--- config.mk ---
export PLATFORM = asap7
export DESIGN_NAME = fetch_bpu_flat
export DESIGN_NICKNAME = d
export VERILOG_FILES = /design/src/rtl/fetch_bpu_if.sv /design/src/rtl/fetch_bpu.sv /design/src/flat_wrapper.sv
export SDC_FILE = /design/constraint.sdc
export NUM_CORES = 1
export LEC_CHECK = 0
export ABC_AREA = 1
export BUFFER_PORTS_ARGS = -buffer_cell BUFx4_ASAP7_75t_R
export CAP_MARGIN = 25
export CORE_MARGIN = 1
export CORE_UTILIZATION = 30
export CORNER = TC
export CTS_BUF_LIST = BUFx16f_ASAP7_75t_R
export DETAILED_ROUTE_END_ITERATION = 10
export PLACE_DENSITY = 0.63
export SYNTH_ARGS = -nofsm -noshare
export SYNTH_HDL_FRONTEND = slang
export SYNTH_SLANG_ARGS = --single-unit
--- constraint.sdc ---
# times in ps, capacitances in fF
create_clock -name clk -period 315 [get_ports clk]
set_clock_uncertainty 15 [all_clocks]
set_input_delay 15.75 -clock clk [delete_from_list [all_inputs] [get_ports clk]]
set_output_delay 15.75 -clock clk [all_outputs]
set_load 1 [all_outputs]
--- src/rtl/fetch_bpu_if.sv ---
// Fetch-stage bundle between EX (master) and the fetch/BTB block (slave).
// ADDR_W defaults to `IM_ADDR_BIT (10 if the codebase has not defined it).
`ifndef IM_ADDR_BIT
`define IM_ADDR_BIT 10
`endif

interface fetch_bpu_if #(
  parameter int ADDR_W = `IM_ADDR_BIT
) ();
  logic              en;
  logic              redirect;
  logic [ADDR_W-1:0] redirect_pc;
  logic              upd_valid;
  logic [ADDR_W-1:0] upd_pc;
  logic [ADDR_W-1:0] upd_target;
  logic              upd_taken;
  logic              upd_is_jump;
  logic [ADDR_W-1:0] pc;
  logic [ADDR_W-1:0] pc_4;
  logic [ADDR_W-1:0] pc_guessed;
  logic [1:0]        bht_state;
  logic              btb_hit;

  modport master (
    output en, redirect, redirect_pc, upd_valid, upd_pc, upd_target, upd_taken, upd_is_jump,
    input  pc, pc_4, pc_guessed, bht_state, btb_hit
  );

  modport slave (
    input  en, redirect, redirect_pc, upd_valid, upd_pc, upd_target, upd_taken, upd_is_jump,
    output pc, pc_4, pc_guessed, bht_state, btb_hit
  );
endinterface

--- src/rtl/fetch_bpu.sv ---
// Fetch PC register with direct-mapped BTB + 2-bit counters for next-PC prediction.
// Define FETCH_BPU_EN to build the BTB; otherwise static not-taken prediction.
`ifndef IM_ADDR_BIT
`define IM_ADDR_BIT 10
`endif

module fetch_bpu #(
  parameter int                ADDR_W   = `IM_ADDR_BIT,
  parameter int                IDX_W    = 4,
  parameter logic [ADDR_W-1:0] RESET_PC = '0
) (
  input  logic       clk,
  input  logic       rst_n,
  fetch_bpu_if.slave bus
);

  logic [ADDR_W-1:0] pc_q, pc_d, pc_4, pc_guessed;

  assign pc_4 = pc_q + ADDR_W'(1);

`ifdef FETCH_BPU_EN
  localparam int TAG_W = ADDR_W - IDX_W;
  localparam int NENT  = 1 << IDX_W;

  logic [NENT-1:0]             valid_q, valid_d;
  logic [NENT-1:0][TAG_W-1:0]  tag_q, tag_d;
  logic [NENT-1:0][ADDR_W-1:0] tgt_q, tgt_d;
  logic [NENT-1:0][1:0]        ctr_q, ctr_d;

  logic [IDX_W-1:0] l_idx, u_idx;
  logic [TAG_W-1:0] l_tag, u_tag;
  logic             l_hit, u_hit, l_taken;

  assign l_idx   = pc_q[IDX_W-1:0];
  assign l_tag   = pc_q[ADDR_W-1:IDX_W];
  assign u_idx   = bus.upd_pc[IDX_W-1:0];
  assign u_tag   = bus.upd_pc[ADDR_W-1:IDX_W];
  assign l_hit   = valid_q[l_idx] && (tag_q[l_idx] == l_tag);
  assign u_hit   = valid_q[u_idx] && (tag_q[u_idx] == u_tag);
  assign l_taken = l_hit && ctr_q[l_idx][1];

  assign pc_guessed    = l_taken ? tgt_q[l_idx] : pc_4;
  assign bus.bht_state = l_hit ? ctr_q[l_idx] : 2'b01;
  assign bus.btb_hit   = l_hit;

  // Lookup reads the _q side only, so a same-cycle update is seen next cycle.
  always_comb begin
    valid_d = valid_q;
    tag_d   = tag_q;
    tgt_d   = tgt_q;
    ctr_d   = ctr_q;
    if (bus.upd_valid) begin
      if (bus.upd_is_jump) begin
        valid_d[u_idx] = 1'b1;
        tag_d[u_idx]   = u_tag;
        tgt_d[u_idx]   = bus.upd_target;
        ctr_d[u_idx]   = 2'b11;
      end else if (u_hit) begin
        if (bus.upd_taken) begin
          ctr_d[u_idx] = (ctr_q[u_idx] == 2'b11) ? 2'b11 : ctr_q[u_idx] + 2'b01;
          tgt_d[u_idx] = bus.upd_target;
        end else begin
          ctr_d[u_idx] = (ctr_q[u_idx] == 2'b00) ? 2'b00 : ctr_q[u_idx] - 2'b01;
        end
      end else if (bus.upd_taken) begin
        valid_d[u_idx] = 1'b1;
        tag_d[u_idx]   = u_tag;
        tgt_d[u_idx]   = bus.upd_target;
        ctr_d[u_idx]   = 2'b10;
      end
    end
  end

  always_ff @(posedge clk or negedge rst_n) begin
    if (!rst_n) begin
      valid_q <= '0;
      tag_q   <= '0;
      tgt_q   <= '0;
      ctr_q   <= {NENT{2'b01}};
    end else begin
      valid_q <= valid_d;
      tag_q   <= tag_d;
      tgt_q   <= tgt_d;
      ctr_q   <= ctr_d;
    end
  end
`else
  logic unused_upd;

  assign unused_upd    = ^{bus.upd_valid, bus.upd_pc, bus.upd_target, bus.upd_taken, bus.upd_is_jump};
  assign pc_guessed    = pc_4;
  assign bus.bht_state = 2'b01;
  assign bus.btb_hit   = 1'b0;
`endif

  // Redirect wins over a stall.
  always_comb begin
    pc_d = pc_q;
    if (bus.redirect)  pc_d = bus.redirect_pc;
    else if (bus.en)   pc_d = pc_guessed;
  end

  always_ff @(posedge clk or negedge rst_n) begin
    if (!rst_n) pc_q <= RESET_PC;
    else        pc_q <= pc_d;
  end

  assign bus.pc         = pc_q;
  assign bus.pc_4       = pc_4;
  assign bus.pc_guessed = pc_guessed;

endmodule

--- src/flat_wrapper.sv ---
// flat-port wrapper written by rule: the top's interface ports become plain ports
module fetch_bpu_flat 
#(
  parameter int                ADDR_W   = `IM_ADDR_BIT,
  parameter int                IDX_W    = 4,
  parameter logic [ADDR_W-1:0] RESET_PC = '0
)
  (clk, rst_n, bus_en, bus_redirect, bus_redirect_pc, bus_upd_valid, bus_upd_pc, bus_upd_target, bus_upd_taken, bus_upd_is_jump, bus_pc, bus_pc_4, bus_pc_guessed, bus_bht_state, bus_btb_hit);
  fetch_bpu_if #(.ADDR_W(ADDR_W)) bus_i ();
  input  logic clk;
  input  logic rst_n;
  input wire logic [$bits(bus_i.en)-1:0] bus_en;
  input wire logic [$bits(bus_i.redirect)-1:0] bus_redirect;
  input wire logic [$bits(bus_i.redirect_pc)-1:0] bus_redirect_pc;
  input wire logic [$bits(bus_i.upd_valid)-1:0] bus_upd_valid;
  input wire logic [$bits(bus_i.upd_pc)-1:0] bus_upd_pc;
  input wire logic [$bits(bus_i.upd_target)-1:0] bus_upd_target;
  input wire logic [$bits(bus_i.upd_taken)-1:0] bus_upd_taken;
  input wire logic [$bits(bus_i.upd_is_jump)-1:0] bus_upd_is_jump;
  output wire logic [$bits(bus_i.pc)-1:0] bus_pc;
  output wire logic [$bits(bus_i.pc_4)-1:0] bus_pc_4;
  output wire logic [$bits(bus_i.pc_guessed)-1:0] bus_pc_guessed;
  output wire logic [$bits(bus_i.bht_state)-1:0] bus_bht_state;
  output wire logic [$bits(bus_i.btb_hit)-1:0] bus_btb_hit;
  assign bus_i.en = bus_en;
  assign bus_i.redirect = bus_redirect;
  assign bus_i.redirect_pc = bus_redirect_pc;
  assign bus_i.upd_valid = bus_upd_valid;
  assign bus_i.upd_pc = bus_upd_pc;
  assign bus_i.upd_target = bus_upd_target;
  assign bus_i.upd_taken = bus_upd_taken;
  assign bus_i.upd_is_jump = bus_upd_is_jump;
  assign bus_pc = bus_i.pc;
  assign bus_pc_4 = bus_i.pc_4;
  assign bus_pc_guessed = bus_i.pc_guessed;
  assign bus_bht_state = bus_i.bht_state;
  assign bus_btb_hit = bus_i.btb_hit;
  fetch_bpu #(.ADDR_W(ADDR_W), .IDX_W(IDX_W), .RESET_PC(RESET_PC)) u_core (.clk(clk), .rst_n(rst_n), .bus(bus_i));
endmodule
# After elaboration in Yosys (flattened, before gate mapping)
# Index checks and enable logic that the tools add are counted.
[word_totals]
ff_bits = 10
inputBits = 37
output_inout_bits = 33
[classes]
addsub = 1
muxes = 2
reduce_logical = 1
[ops]
columns = ["op", "count"]
rows = [
  ["10-bit 2-to-1 mux", 2],
  ["10-bit by 1-bit adder with 10-bit output (second input constant)", 1],
  ["2-bit nonzero test", 1],
]

# Longest topological paths before layout
# Gate-level depths: netlist of the first run.
[depth]
depth_word = 3
mapped_depth = 7
ltp_nobuf = 6

# Worst setup path before layout of the first run
# Ideal clock, no wire load.
[synth_timing]
path_type = "register -> output"
start = "reg u_core.pc_q[0] (netlist: u_core.bus.pc[0])"
end = "out bus_pc_guessed[8]"
t_arrival_ps = 220.3
t_required_ps = 284.2
setup_slack_ps = 64.0
stages_incl_launch_ff = 8
cell_sequence = "DFFASRHQNx1 NOR2x2 NAND2x2 NOR2x1 NAND2x1 NAND2x1 INVx1 BUFx2"
[synth_between]
elab_chain_cells = 1
[synth_lines]
columns = ["element", "line", "rtl"]
rows = [
  ["from (decl)", "fetch_bpu.sv:17", "logic [ADDR_W-1:0] pc_q, pc_d, pc_4, pc_guessed;"],
  ["from (signal assigned)", "fetch_bpu.sv:105", "else pc_q <= pc_d;"],
  ["10-bit by 1-bit adder with 10-bit output", "fetch_bpu.sv:19", "assign pc_4 = pc_q + ADDR_W'(1);"],
  ["to (decl)", "flat_wrapper.sv:22", "output wire logic [$bits(bus_i.pc_guessed)-1:0] bus_pc_guessed;"],
]
# No other way between the ends.

# Worst setup path after layout of the first run
[layout_timing]
start = "reg u_core.pc_q[0] (netlist: u_core.bus.pc[0])"
end = "out bus_pc_4[8]"
[layout_between]
elab_chain_cells = 1
[layout_lines]
columns = ["element", "line", "rtl"]
rows = [
  ["10-bit by 1-bit adder with 10-bit output", "fetch_bpu.sv:19", ""],
  ["to (decl)", "flat_wrapper.sv:21", "output wire logic [$bits(bus_i.pc_4)-1:0] bus_pc_4;"],
]
# No other way between the ends.

==> impl_metrics.json, run 1 <==
{
  "ys.flop_type": "DFFASRHQNx1",
  "hold_class": "in2reg",
  "fin_crit_sh_pct": 95.7,
  "critPathTopFamily": "simple AND/OR/NAND/NOR gates",
  "period_needed_ps": 302,
  "routed_wl_um": 276,
  "clk_pin_slew_ps": 8,
  "stdcell_count": 187,
  "p_comb_share_pct": 34.0,
  "numCtsBuffers": 3,
  "drive_gt1_share_pct": 52.5,
  "setup-violations-final": 0,
  "path_buf_inv": 2,
  "drc": 0,
  "die_h_um": 8.30,
  "power_frac_seq_pct": 21.6,
  "crit_fanout": 6,
  "io_buffers": 43,
  "dp_hpwl_um": 224,
  "gp_congestion": 0.490,
  "worstPathArrival_ps": 271,
  "area_growth_pct": 55.9,
  "worstPathCellList": "NOR2x2, NAND2x2, NOR2x1, NAND2x1, NAND2x1, INVx1, BUFx4",
  "synth_cell_type_count": 26,
  "place_inst": 177,
  "max_clock_freq_mhz": 3320,
  "antenna_left": 0,
  "ctsHtreeMaxLevel": 1,
  "top_usage_layer": "M2",
  "dieWidth_um": 8.30,
  "largest_register_ffs": 10,
  "worstSetupEndpointType": "primary output",
  "worstSetupEndpoint": "bus_pc_4[8]",
  "drtIter0Drc": 13,
  "grt_start_max_net_pins": 13,
  "cap_violations": 0,
  "clk_latency_ps": 35,
  "core_area_um2": 38.9,
  "clockPowerShare_pct": 44.4,
  "max_slew_margin_pct": 71.6,
  "drt_pass1_iterations": 2,
  "yosys.area.top_type": "DFFASRHQNx1",
  "ios": 70,
  "avgRoutedWirePerCell_um": 1.48,
  "crit_top_cell": "NAND2x1",
  "grt_first_pass_wirelength_um": 433,
  "p_sw_share_pct": 28.1,
  "synth_area_leaders": "DFFASRHQNx1 32%, BUFx2 8.6%, XOR2x2 8.1%",
  "reg2reg_depth": 6,
  "viasPerCell": 5.03,
  "finalHoldViolations": 0,
  "overflow": 0,
  "synth_top_area_share_pct": 31.9,
  "synthArstFlopShare_pct": 100,
  "start_util_pct": 30.6,
  "m4_usage_pct": 3.48,
  "num_rows": 23,
  "clock_path_buffers": 2,
  "synth.avg_cell_area_um2": 0.131,
  "netlist_area_um2": 11.9,
  "crit_required_ps": 284,
  "clkSinkCount": 10,
  "vias": 940,
  "path_class": "reg2out",
  "crit_start": "u_core.bus.pc[0]$_DFFE_PN0P_",
  "p_sw_w": 0.0000550,
  "power.density_nw_per_um2": 10600,
  "synthTopCellsByCount": "14 x BUFx2, 11 x INVx1, 10 x DFFASRHQNx1",
  "tightestPinTransition_ps": 90.8,
  "slew_violations": 0,
  "synthCells": 91,
  "use_m3_pct": 9.25,
  "grtUsageTotal_pct": 5.25,
  "seq_area_frac_synth_pct": 31.9,
  "post_cts_resized": 0,
  "nFillCells": 213,
  "status": "finished, final reports clean",
  "vdd_drop_max_mv": 3.17,
  "synth_warnings": 1,
  "cts_tree": "done",
  "dieArea_um2": 68.8,
  "fin_nets": 179,
  "p_int_w": 0.000141,
  "fin_setup_tns_ps": 0,
  "worst_path_largest_cell_delay_ps": 78,
  "cp-start-kind": "flip-flop",
  "path_depth": 7,
  "reg2reg_to": "u_core.bus.pc[8]$_DFFE_PN0P_",
  "r2r_slack_ps": 68,
  "whs_ps": 2.67,
  "r2r-start": "u_core.bus.pc[0]$_DFFE_PN0P_",
  "slowest_stage": "DFFASRHQNx1",
  "grt_pass1_vias": 1015,
  "grtUsagem2_pct": 9.77,
  "ys_ff_latch": 10,
  "antennaDiodeCount": 0,
  "utilization_pct": 47.7,
  "rsz0062_at_grt": "no",
  "cts_root_buffer": "BUFx16f",
  "holdCritStartpoint": "bus_redirect_pc[0]",
  "p_leak_nw": 13.8,
  "yosysMostFrequentCell": "BUFx2"
}
[through the flow]
| step | total power (W) | area (µm²) | setup slack [ps] |
|---|---|---|---|
| floorplan | 0.0000799 | 12.4 | 64.0 |
| global placement | 0.000108 | 17.1 | 50.6 |
| detailed placement | 0.000109 | 17.1 | 51.6 |
| CTS | 0.000197 | 18.5 | 12.2 |
| global route | 0.000202 | 18.5 | 4.61 |
| finish | 0.000196 | 18.5 | 13.5 |
[layer usage]
metal,wire [µm],part of all wire [%]
M4,28,10
M7,0,0
M3,120,43
M5,25,9.1
M2,100,36
M6,0,0
[layout make-up]
class                   instances  area [µm²]  share of cell area, %
tie cells                      13       0.569                   3.07
repair buffers                 49        4.83                   26.0
clock inverters                 1      0.0583                  0.314
inverters                      15       0.802                   4.32
well taps                      46        1.34                   7.23
multi-input cells              50        6.20                   33.4
flip-flops and latches         10        3.79                   20.4
clock buffers                   3       0.962                   5.19
[power by group through the flow]
| stage | Clock, W | Combinational (W) | Sequential [W] |
|---|---|---|---|
| floorplan | 0 | 0.0000378 | 0.0000420 |
| global placement | 0 | 0.0000658 | 0.0000425 |
| detailed placement | 0 | 0.0000661 | 0.0000427 |
| CTS | 0.0000875 | 0.0000676 | 0.0000423 |
| global route | 0.0000889 | 0.0000700 | 0.0000426 |
| finish | 0.0000869 | 0.0000666 | 0.0000423 |
[worst min-delay path by stage]
| stage | to | slack (ps) | cells after the start |
|---|---|---|---|
| after floorplan | u_core.bus.pc[0]$_DFFE_PN0P_ | -20 | 0 |
| after global placement | u_core.bus.pc[3]$_DFFE_PN0P_ | 5 | 1 |
| after detailed placement | u_core.bus.pc[3]$_DFFE_PN0P_ | 5 | 1 |
| after CTS | u_core.bus.pc[0]$_DFFE_PN0P_ | 2 | 2 |
| after global routing | u_core.bus.pc[0]$_DFFE_PN0P_ | 2 | 2 |
| final | u_core.bus.pc[0]$_DFFE_PN0P_ | 3 | 2 |
[logic make-up after synthesis]
group | Yosys count | share of synthesized area [%]
AOI/OAI and AO/OA | 20 | 21.3
xor gates and xnor gates | 6 | 8.09
buffers and inverters | 29 | 15.3
DFF | 10 | 31.9
other | 2 | 0.735
and+or+nand+nor | 24 | 22.7
[layout by cell type (no fill, tap or decap), drive strengths merged]
cell type and count:
NAND3 3, NOR3 1, NAND2 7, TIELO 2
AO21 3, AOI22 4, DFFASRHQN 10, XOR2 6
AND2 3, OR3 1, BUF 52, AO221 3
AOI21 1, INV 16, OR2 1, TIEHI 11
AO22 3, NOR2 8, OAI21 6
[timing repair]
item                                   in CTS  in global routing
setup endpoints to repair                   0                  0
hold buffers                                6                  0
setup buffers                               0                  0
endpoints found under the hold margin      14                  0
Note: power is estimated with default switching activity, not from simulation.
==> run 2, diff against run 1 <==
--- a/config.mk
+++ b/config.mk
@@ -14,6 +14,7 @@
 export CTS_BUF_LIST = BUFx16f_ASAP7_75t_R
 export DETAILED_ROUTE_END_ITERATION = 10
 export PLACE_DENSITY = 0.63
+export SETUP_SLACK_MARGIN = 40.0
 export SYNTH_ARGS = -nofsm -noshare
 export SYNTH_HDL_FRONTEND = slang
 export SYNTH_SLANG_ARGS = --single-unit
==> impl_metrics.json, run 2 (same netlist as run 1, synthesis figures left out) <==
{
  "worstPathArrival_ps": 239,
  "ctsHtreeMaxLevel": 1,
  "p_int_w": 0.000147,
  "core_area_um2": 38.9,
  "clock_path_buffers": 2,
  "holdCritStartpoint": "bus_redirect_pc[0]",
  "finalHoldViolations": 0,
  "cp-start-kind": "flip-flop",
  "clk_pin_slew_ps": 8,
  "io_buffers": 43,
  "largest_register_ffs": 10,
  "viasPerCell": 4.99,
  "p_leak_nw": 15.6,
  "worstPathCellList": "NOR2x2, NAND2x2, BUFx3, XOR2x2, BUFx4",
  "fin_crit_sh_pct": 85.8,
  "vias": 997,
  "vdd_drop_max_mv": 3.23,
  "worst_path_largest_cell_delay_ps": 72,
  "cap_violations": 0,
  "fin_nets": 192,
  "numCtsBuffers": 3,
  "max_slew_margin_pct": 73.1,
  "gp_congestion": 0.490,
  "avgRoutedWirePerCell_um": 1.44,
  "critPathTopFamily": "flip-flops",
  "cts_tree": "done",
  "fin_setup_tns_ps": 0,
  "start_util_pct": 30.6,
  "cts_root_buffer": "BUFx16f",
  "clk_latency_ps": 35,
  "grt_first_pass_wirelength_um": 450,
  "p_sw_share_pct": 28.1,
  "ios": 70,
  "layout_commonest_cell": "BUFx4",
  "clockPowerShare_pct": 42.6,
  "die_h_um": 8.30,
  "p_sw_w": 0.0000578,
  "final_cell_mix": "39 x BUFx4, 12 x BUFx3, 11 x TIEHIx1",
  "drtIter0Drc": 2,
  "drc": 0,
  "grt_start_max_net_pins": 13,
  "r2r-start": "u_core.bus.pc[3]$_DFFE_PN0P_",
  "hold_class": "in2reg",
  "slew_violations": 0,
  "crit_start": "u_core.bus.pc[3]$_DFFE_PN0P_",
  "drive_gt1_share_pct": 58.4,
  "period_needed_ps": 270,
  "power_frac_seq_pct": 19.4,
  "overflow": 0,
  "rsz0062_at_grt": "yes",
  "dieArea_um2": 68.8,
  "power_w": 0.000205,
  "area_growth_pct": 67.2,
  "antennaDiodeCount": 0,
  "path_buf_inv": 2,
  "worstSetupEndpointType": "primary output",
  "path_class": "reg2out",
  "p_comb_share_pct": 38.1,
  "drt_pass1_iterations": 2,
  "clkSinkCount": 10,
  "tightestPinTransition_ps": 86.1,
  "grt_pass1_vias": 1078,
  "crit_fanout": 3,
  "status": "finished, final reports clean",
  "slowest_stage": "DFFASRHQNx1",
  "antenna_left": 0,
  "setup-violations-final": 0,
  "dp_hpwl_um": 224,
  "dieWidth_um": 8.30,
  "max_clock_freq_mhz": 3700,
  "num_rows": 23,
  "grtUsageTotal_pct": 5.41,
  "power.density_nw_per_um2": 10300,
  "routed_wl_um": 287,
  "crit_required_ps": 284
}
[run 2: changes by cell type in the layout (fill, tap and decap cells not counted)]
cell,before,now
BUFx3,0,12
BUFx4,43,39
BUFx4f,0,4
BUFx6f,0,1
INVx1,11,9
INVx2,4,6
NOR2x1,6,5
NOR2x2,2,3
[run 2: timing repair]
action | 4_1_cts | 5_1_grt
hold buffers | 6 | 0
setup buffers | 10 | 3
resized for setup | 4 | 3
hold endpoints to repair | 14 | 0
pin swaps | 9 | 4
setup endpoints to repair | 8 | 8
[run 2: layout make-up]
cell class              instances  area (µm²)
clock buffers                   3       0.962
multi-input cells              50        6.25
repair buffers                 62        6.08
flip-flops and latches         10        3.79
well taps                      46        1.34
inverters                      15       0.831
fillers                       211        19.0
clock inverters                 1      0.0583
tie cells                      13       0.569
[run 2: metal layers]
layer | part of all wire, % | wire (µm) | GRT usage [%] | vias up
M1 | - | - | - | 391
M2 | 36 | 102 | 9.82 | 516
M3 | 45 | 128 | 9.86 | 59
M4 | 9.8 | 28 | 3.41 | 31
M5 | 9.1 | 26 | 3.91 | 0
M6 | 0 | 0 | 0 | 0
M7 | 0 | 0 | 0 | -
[run 2: path summary, 6_finish.rpt]
| check | cells past startpoint | slack, ps | end |
|---|---|---|---|
| worst max-delay path | 5 | 45 | bus_pc_4[4] |
| worst min-delay path | 2 | 2 | u_core.bus.pc[0]$_DFFE_PN0P_ |
| worst max register to register | 5 | 83 | u_core.bus.pc[4]$_DFFE_PN0P_ |
| worst min register to register | 3 | 67 | u_core.bus.pc[7]$_DFFE_PN0P_ |
| max in group asynchronous | 3 | 267 | u_core.bus.pc[1]$_DFFE_PN0P_ |
| min in group asynchronous | 3 | 5 | u_core.bus.pc[6]$_DFFE_PN0P_ |
[run 2: power by group through the flow]
stage | registers [W] | clock network [W] | logic, W
floorplan | 0.0000420 | 0 | 0.0000378
global placement | 0.0000425 | 0 | 0.0000658
detailed placement | 0.0000427 | 0 | 0.0000661
CTS | 0.0000400 | 0.0000875 | 0.0000764
global route | 0.0000401 | 0.0000890 | 0.0000819
finish | 0.0000397 | 0.0000873 | 0.0000781
[run 2: per-stage QoR]
step	util [%]	setup slack, ps	instances	instance area, µm²	hold WS (ps)
final	51.1	44.9	200	19.9	2.44
after global routing	51.1	37.1	200	19.9	2.31
after CTS	50.3	39.5	197	19.6	1.75
after detailed placement	43.9	51.6	177	17.1	5.03
after global placement	43.9	50.6	177	17.1	4.65
after floorplan	-	64.0	102	12.4	-20.4
==> run 3, diff against run 2 <==
--- a/config.mk
+++ b/config.mk
@@ -8,12 +8,14 @@
 export ABC_AREA = 1
 export BUFFER_PORTS_ARGS = -buffer_cell BUFx4_ASAP7_75t_R
 export CAP_MARGIN = 25
+export CELL_PAD_IN_SITES_DETAIL_PLACEMENT = 1
+export CELL_PAD_IN_SITES_GLOBAL_PLACEMENT = 2
 export CORE_MARGIN = 1
-export CORE_UTILIZATION = 30
+export CORE_UTILIZATION = 23
 export CORNER = TC
 export CTS_BUF_LIST = BUFx16f_ASAP7_75t_R
 export DETAILED_ROUTE_END_ITERATION = 10
-export PLACE_DENSITY = 0.63
+export PLACE_DENSITY = 0.82
 export SETUP_SLACK_MARGIN = 40.0
 export SYNTH_ARGS = -nofsm -noshare
 export SYNTH_HDL_FRONTEND = slang
==> impl_metrics.json, run 3 (same netlist as run 1, synthesis figures left out) <==
{
  "holdCritStartpoint": "bus_redirect_pc[0]",
  "crit_required_ps": 284,
  "setup-violations-final": 0,
  "cap_violations": 0,
  "routed_wl_um": 320,
  "fin_setup_tns_ps": 0,
  "design_area_um2": 20.1,
  "dpl_cell_area_um2": 17.4,
  "antenna_left": 0,
  "ctsHtreeMaxLevel": 1,
  "finalHoldViolations": 0,
  "slowest_stage": "DFFASRHQNx1",
  "dp_hpwl_um": 250,
  "period_needed_ps": 272,
  "avgRoutedWirePerCell_um": 1.55,
  "num_rows": 26,
  "ios": 70,
  "grt_start_max_net_pins": 13,
  "clk_latency_ps": 35,
  "vias": 1000,
  "clk_pin_slew_ps": 8,
  "largest_register_ffs": 10,
  "m2_length_um": 115,
  "io_buffers": 43,
  "power_w": 0.000204,
  "clock_path_buffers": 2,
  "final_cell_mix": "39 x BUFx4, 14 x BUFx3, 11 x TIEHIx1",
  "hold_class": "in2reg",
  "grt_pass1_vias": 1092,
  "routed-wl-m3_um": 152,
  "start_util_pct": 23.8,
  "status": "finished, final reports clean",
  "tightestPinTransition_ps": 85.8,
  "grtUsageTotal_pct": 4.77,
  "die_h_um": 9.19,
  "area_growth_pct": 68.8,
  "overflow": 0,
  "max_clock_freq_mhz": 3670,
  "fin_nets": 193,
  "r2r-start": "u_core.bus.pc[0]$_DFFE_PN0P_",
  "viasPerCell": 4.83,
  "worst_path_largest_cell_delay_ps": 68,
  "drt_pass1_iterations": 2,
  "slew_violations": 0,
  "worstSetupEndpointType": "primary output",
  "power.density_nw_per_um2": 10200,
  "vdd_drop_max_mv": 2.63,
  "gp_congestion": 0.506,
  "drtIter0Drc": 15,
  "drc": 0,
  "rsz0062_at_grt": "yes",
  "crit_fanout": 4,
  "core_area_um2": 50.0,
  "worstPathArrival_ps": 242,
  "clkSinkCount": 10,
  "cts_tree": "done",
  "cp-start-kind": "flip-flop",
  "cts_root_buffer": "BUFx16f",
  "numCtsBuffers": 3,
  "layout_commonest_cell": "BUFx4",
  "nFillCells": 316,
  "crit_start": "u_core.bus.pc[1]$_DFFE_PN0P_",
  "path_class": "reg2out",
  "max_slew_margin_pct": 73.2,
  "m4WireLength_um": 39,
  "dieWidth_um": 9.19,
  "fin_crit_sh_pct": 86.4,
  "whs_ps": 2.69,
  "p_leak_nw": 15.6,
  "antennaDiodeCount": 0,
  "worstPathCellList": "NOR2x2, NAND2x2, OR3x1, NAND2x1, INVx1, BUFx4",
  "grt_first_pass_wirelength_um": 510,
  "drive_gt1_share_pct": 58.1,
  "dieArea_um2": 84.5
}
## run 3: cell count changes in the layout (fill, tap and decap cells not counted), sizes merged
cell / before / now
BUF: 65 / 66
## run 3: through the flow
| stage | utilization [%] | setup slack, ps | std cells |
|---|---|---|---|
| final | 40.1 | 42.7 | 207 |
| after global routing | 40.1 | 36.1 | 207 |
| after CTS | 39.3 | 40.4 | 204 |
| after detailed placement | 34.7 | 45.7 | 184 |
| after global placement | 34.7 | 49.6 | 184 |
| after floorplan | - | 64.0 | 102 |
## run 3: path summary, 6_finish.rpt
check	depth (start not counted)	end	slack [ps]
worst max-delay path	6	bus_pc_guessed[7]	43
worst min-delay path	2	u_core.bus.pc[0]$_DFFE_PN0P_	3
worst max register to register	7	u_core.bus.pc[8]$_DFFE_PN0P_	77
worst min register to register	3	u_core.bus.pc[7]$_DFFE_PN0P_	69
max in group asynchronous	3	u_core.bus.pc[7]$_DFFE_PN0P_	267
min in group asynchronous	3	u_core.bus.pc[3]$_DFFE_PN0P_	6
## run 3: layer usage
layer	up-vias	global-route usage, %	share of wire (%)
M4	19	3.52	12
M3	68	9.23	48
M7	-	0	0
M1	393	-	-
M6	0	0	0
M2	520	8.89	36
M5	0	1.79	4.1
## run 3: critical path: cells and delay by family (launching register included)
family                 cells  cell delay [ps]
buffers and inverters      2               39
AND/OR/NAND/NOR            4               97
flip-flops                 1               68
## run 3: cell type report
cell class | count | area, µm² | share of cell area, %
clock buffers | 3 | 0.962 | 4.79
multi-input cells | 50 | 6.25 | 31.2
flip-flops and latches | 10 | 3.79 | 18.9
well taps | 52 | 1.52 | 7.55
inverters | 15 | 0.816 | 4.07
clock inverters | 1 | 0.0583 | 0.290
tie cells | 13 | 0.569 | 2.83
repair buffers | 63 | 6.11 | 30.4
## run 3: power by group
part	switching [W]	internal (W)	total [W]
registers	0.00000455	0.0000351	0.0000397
clock network	0.0000191	0.0000664	0.0000855
logic	0.0000331	0.0000454	0.0000786
## run 3: repair_timing
| item | 4_1_cts | 5_1_grt |
|---|---|---|
| resized for setup | 0 | 6 |
| setup buffers | 10 | 3 |
| setup endpoints to repair | 12 | 6 |
| endpoints found under the hold margin | 14 | 0 |
| hold buffers | 6 | 0 |
| pin swaps | 6 | 7 |
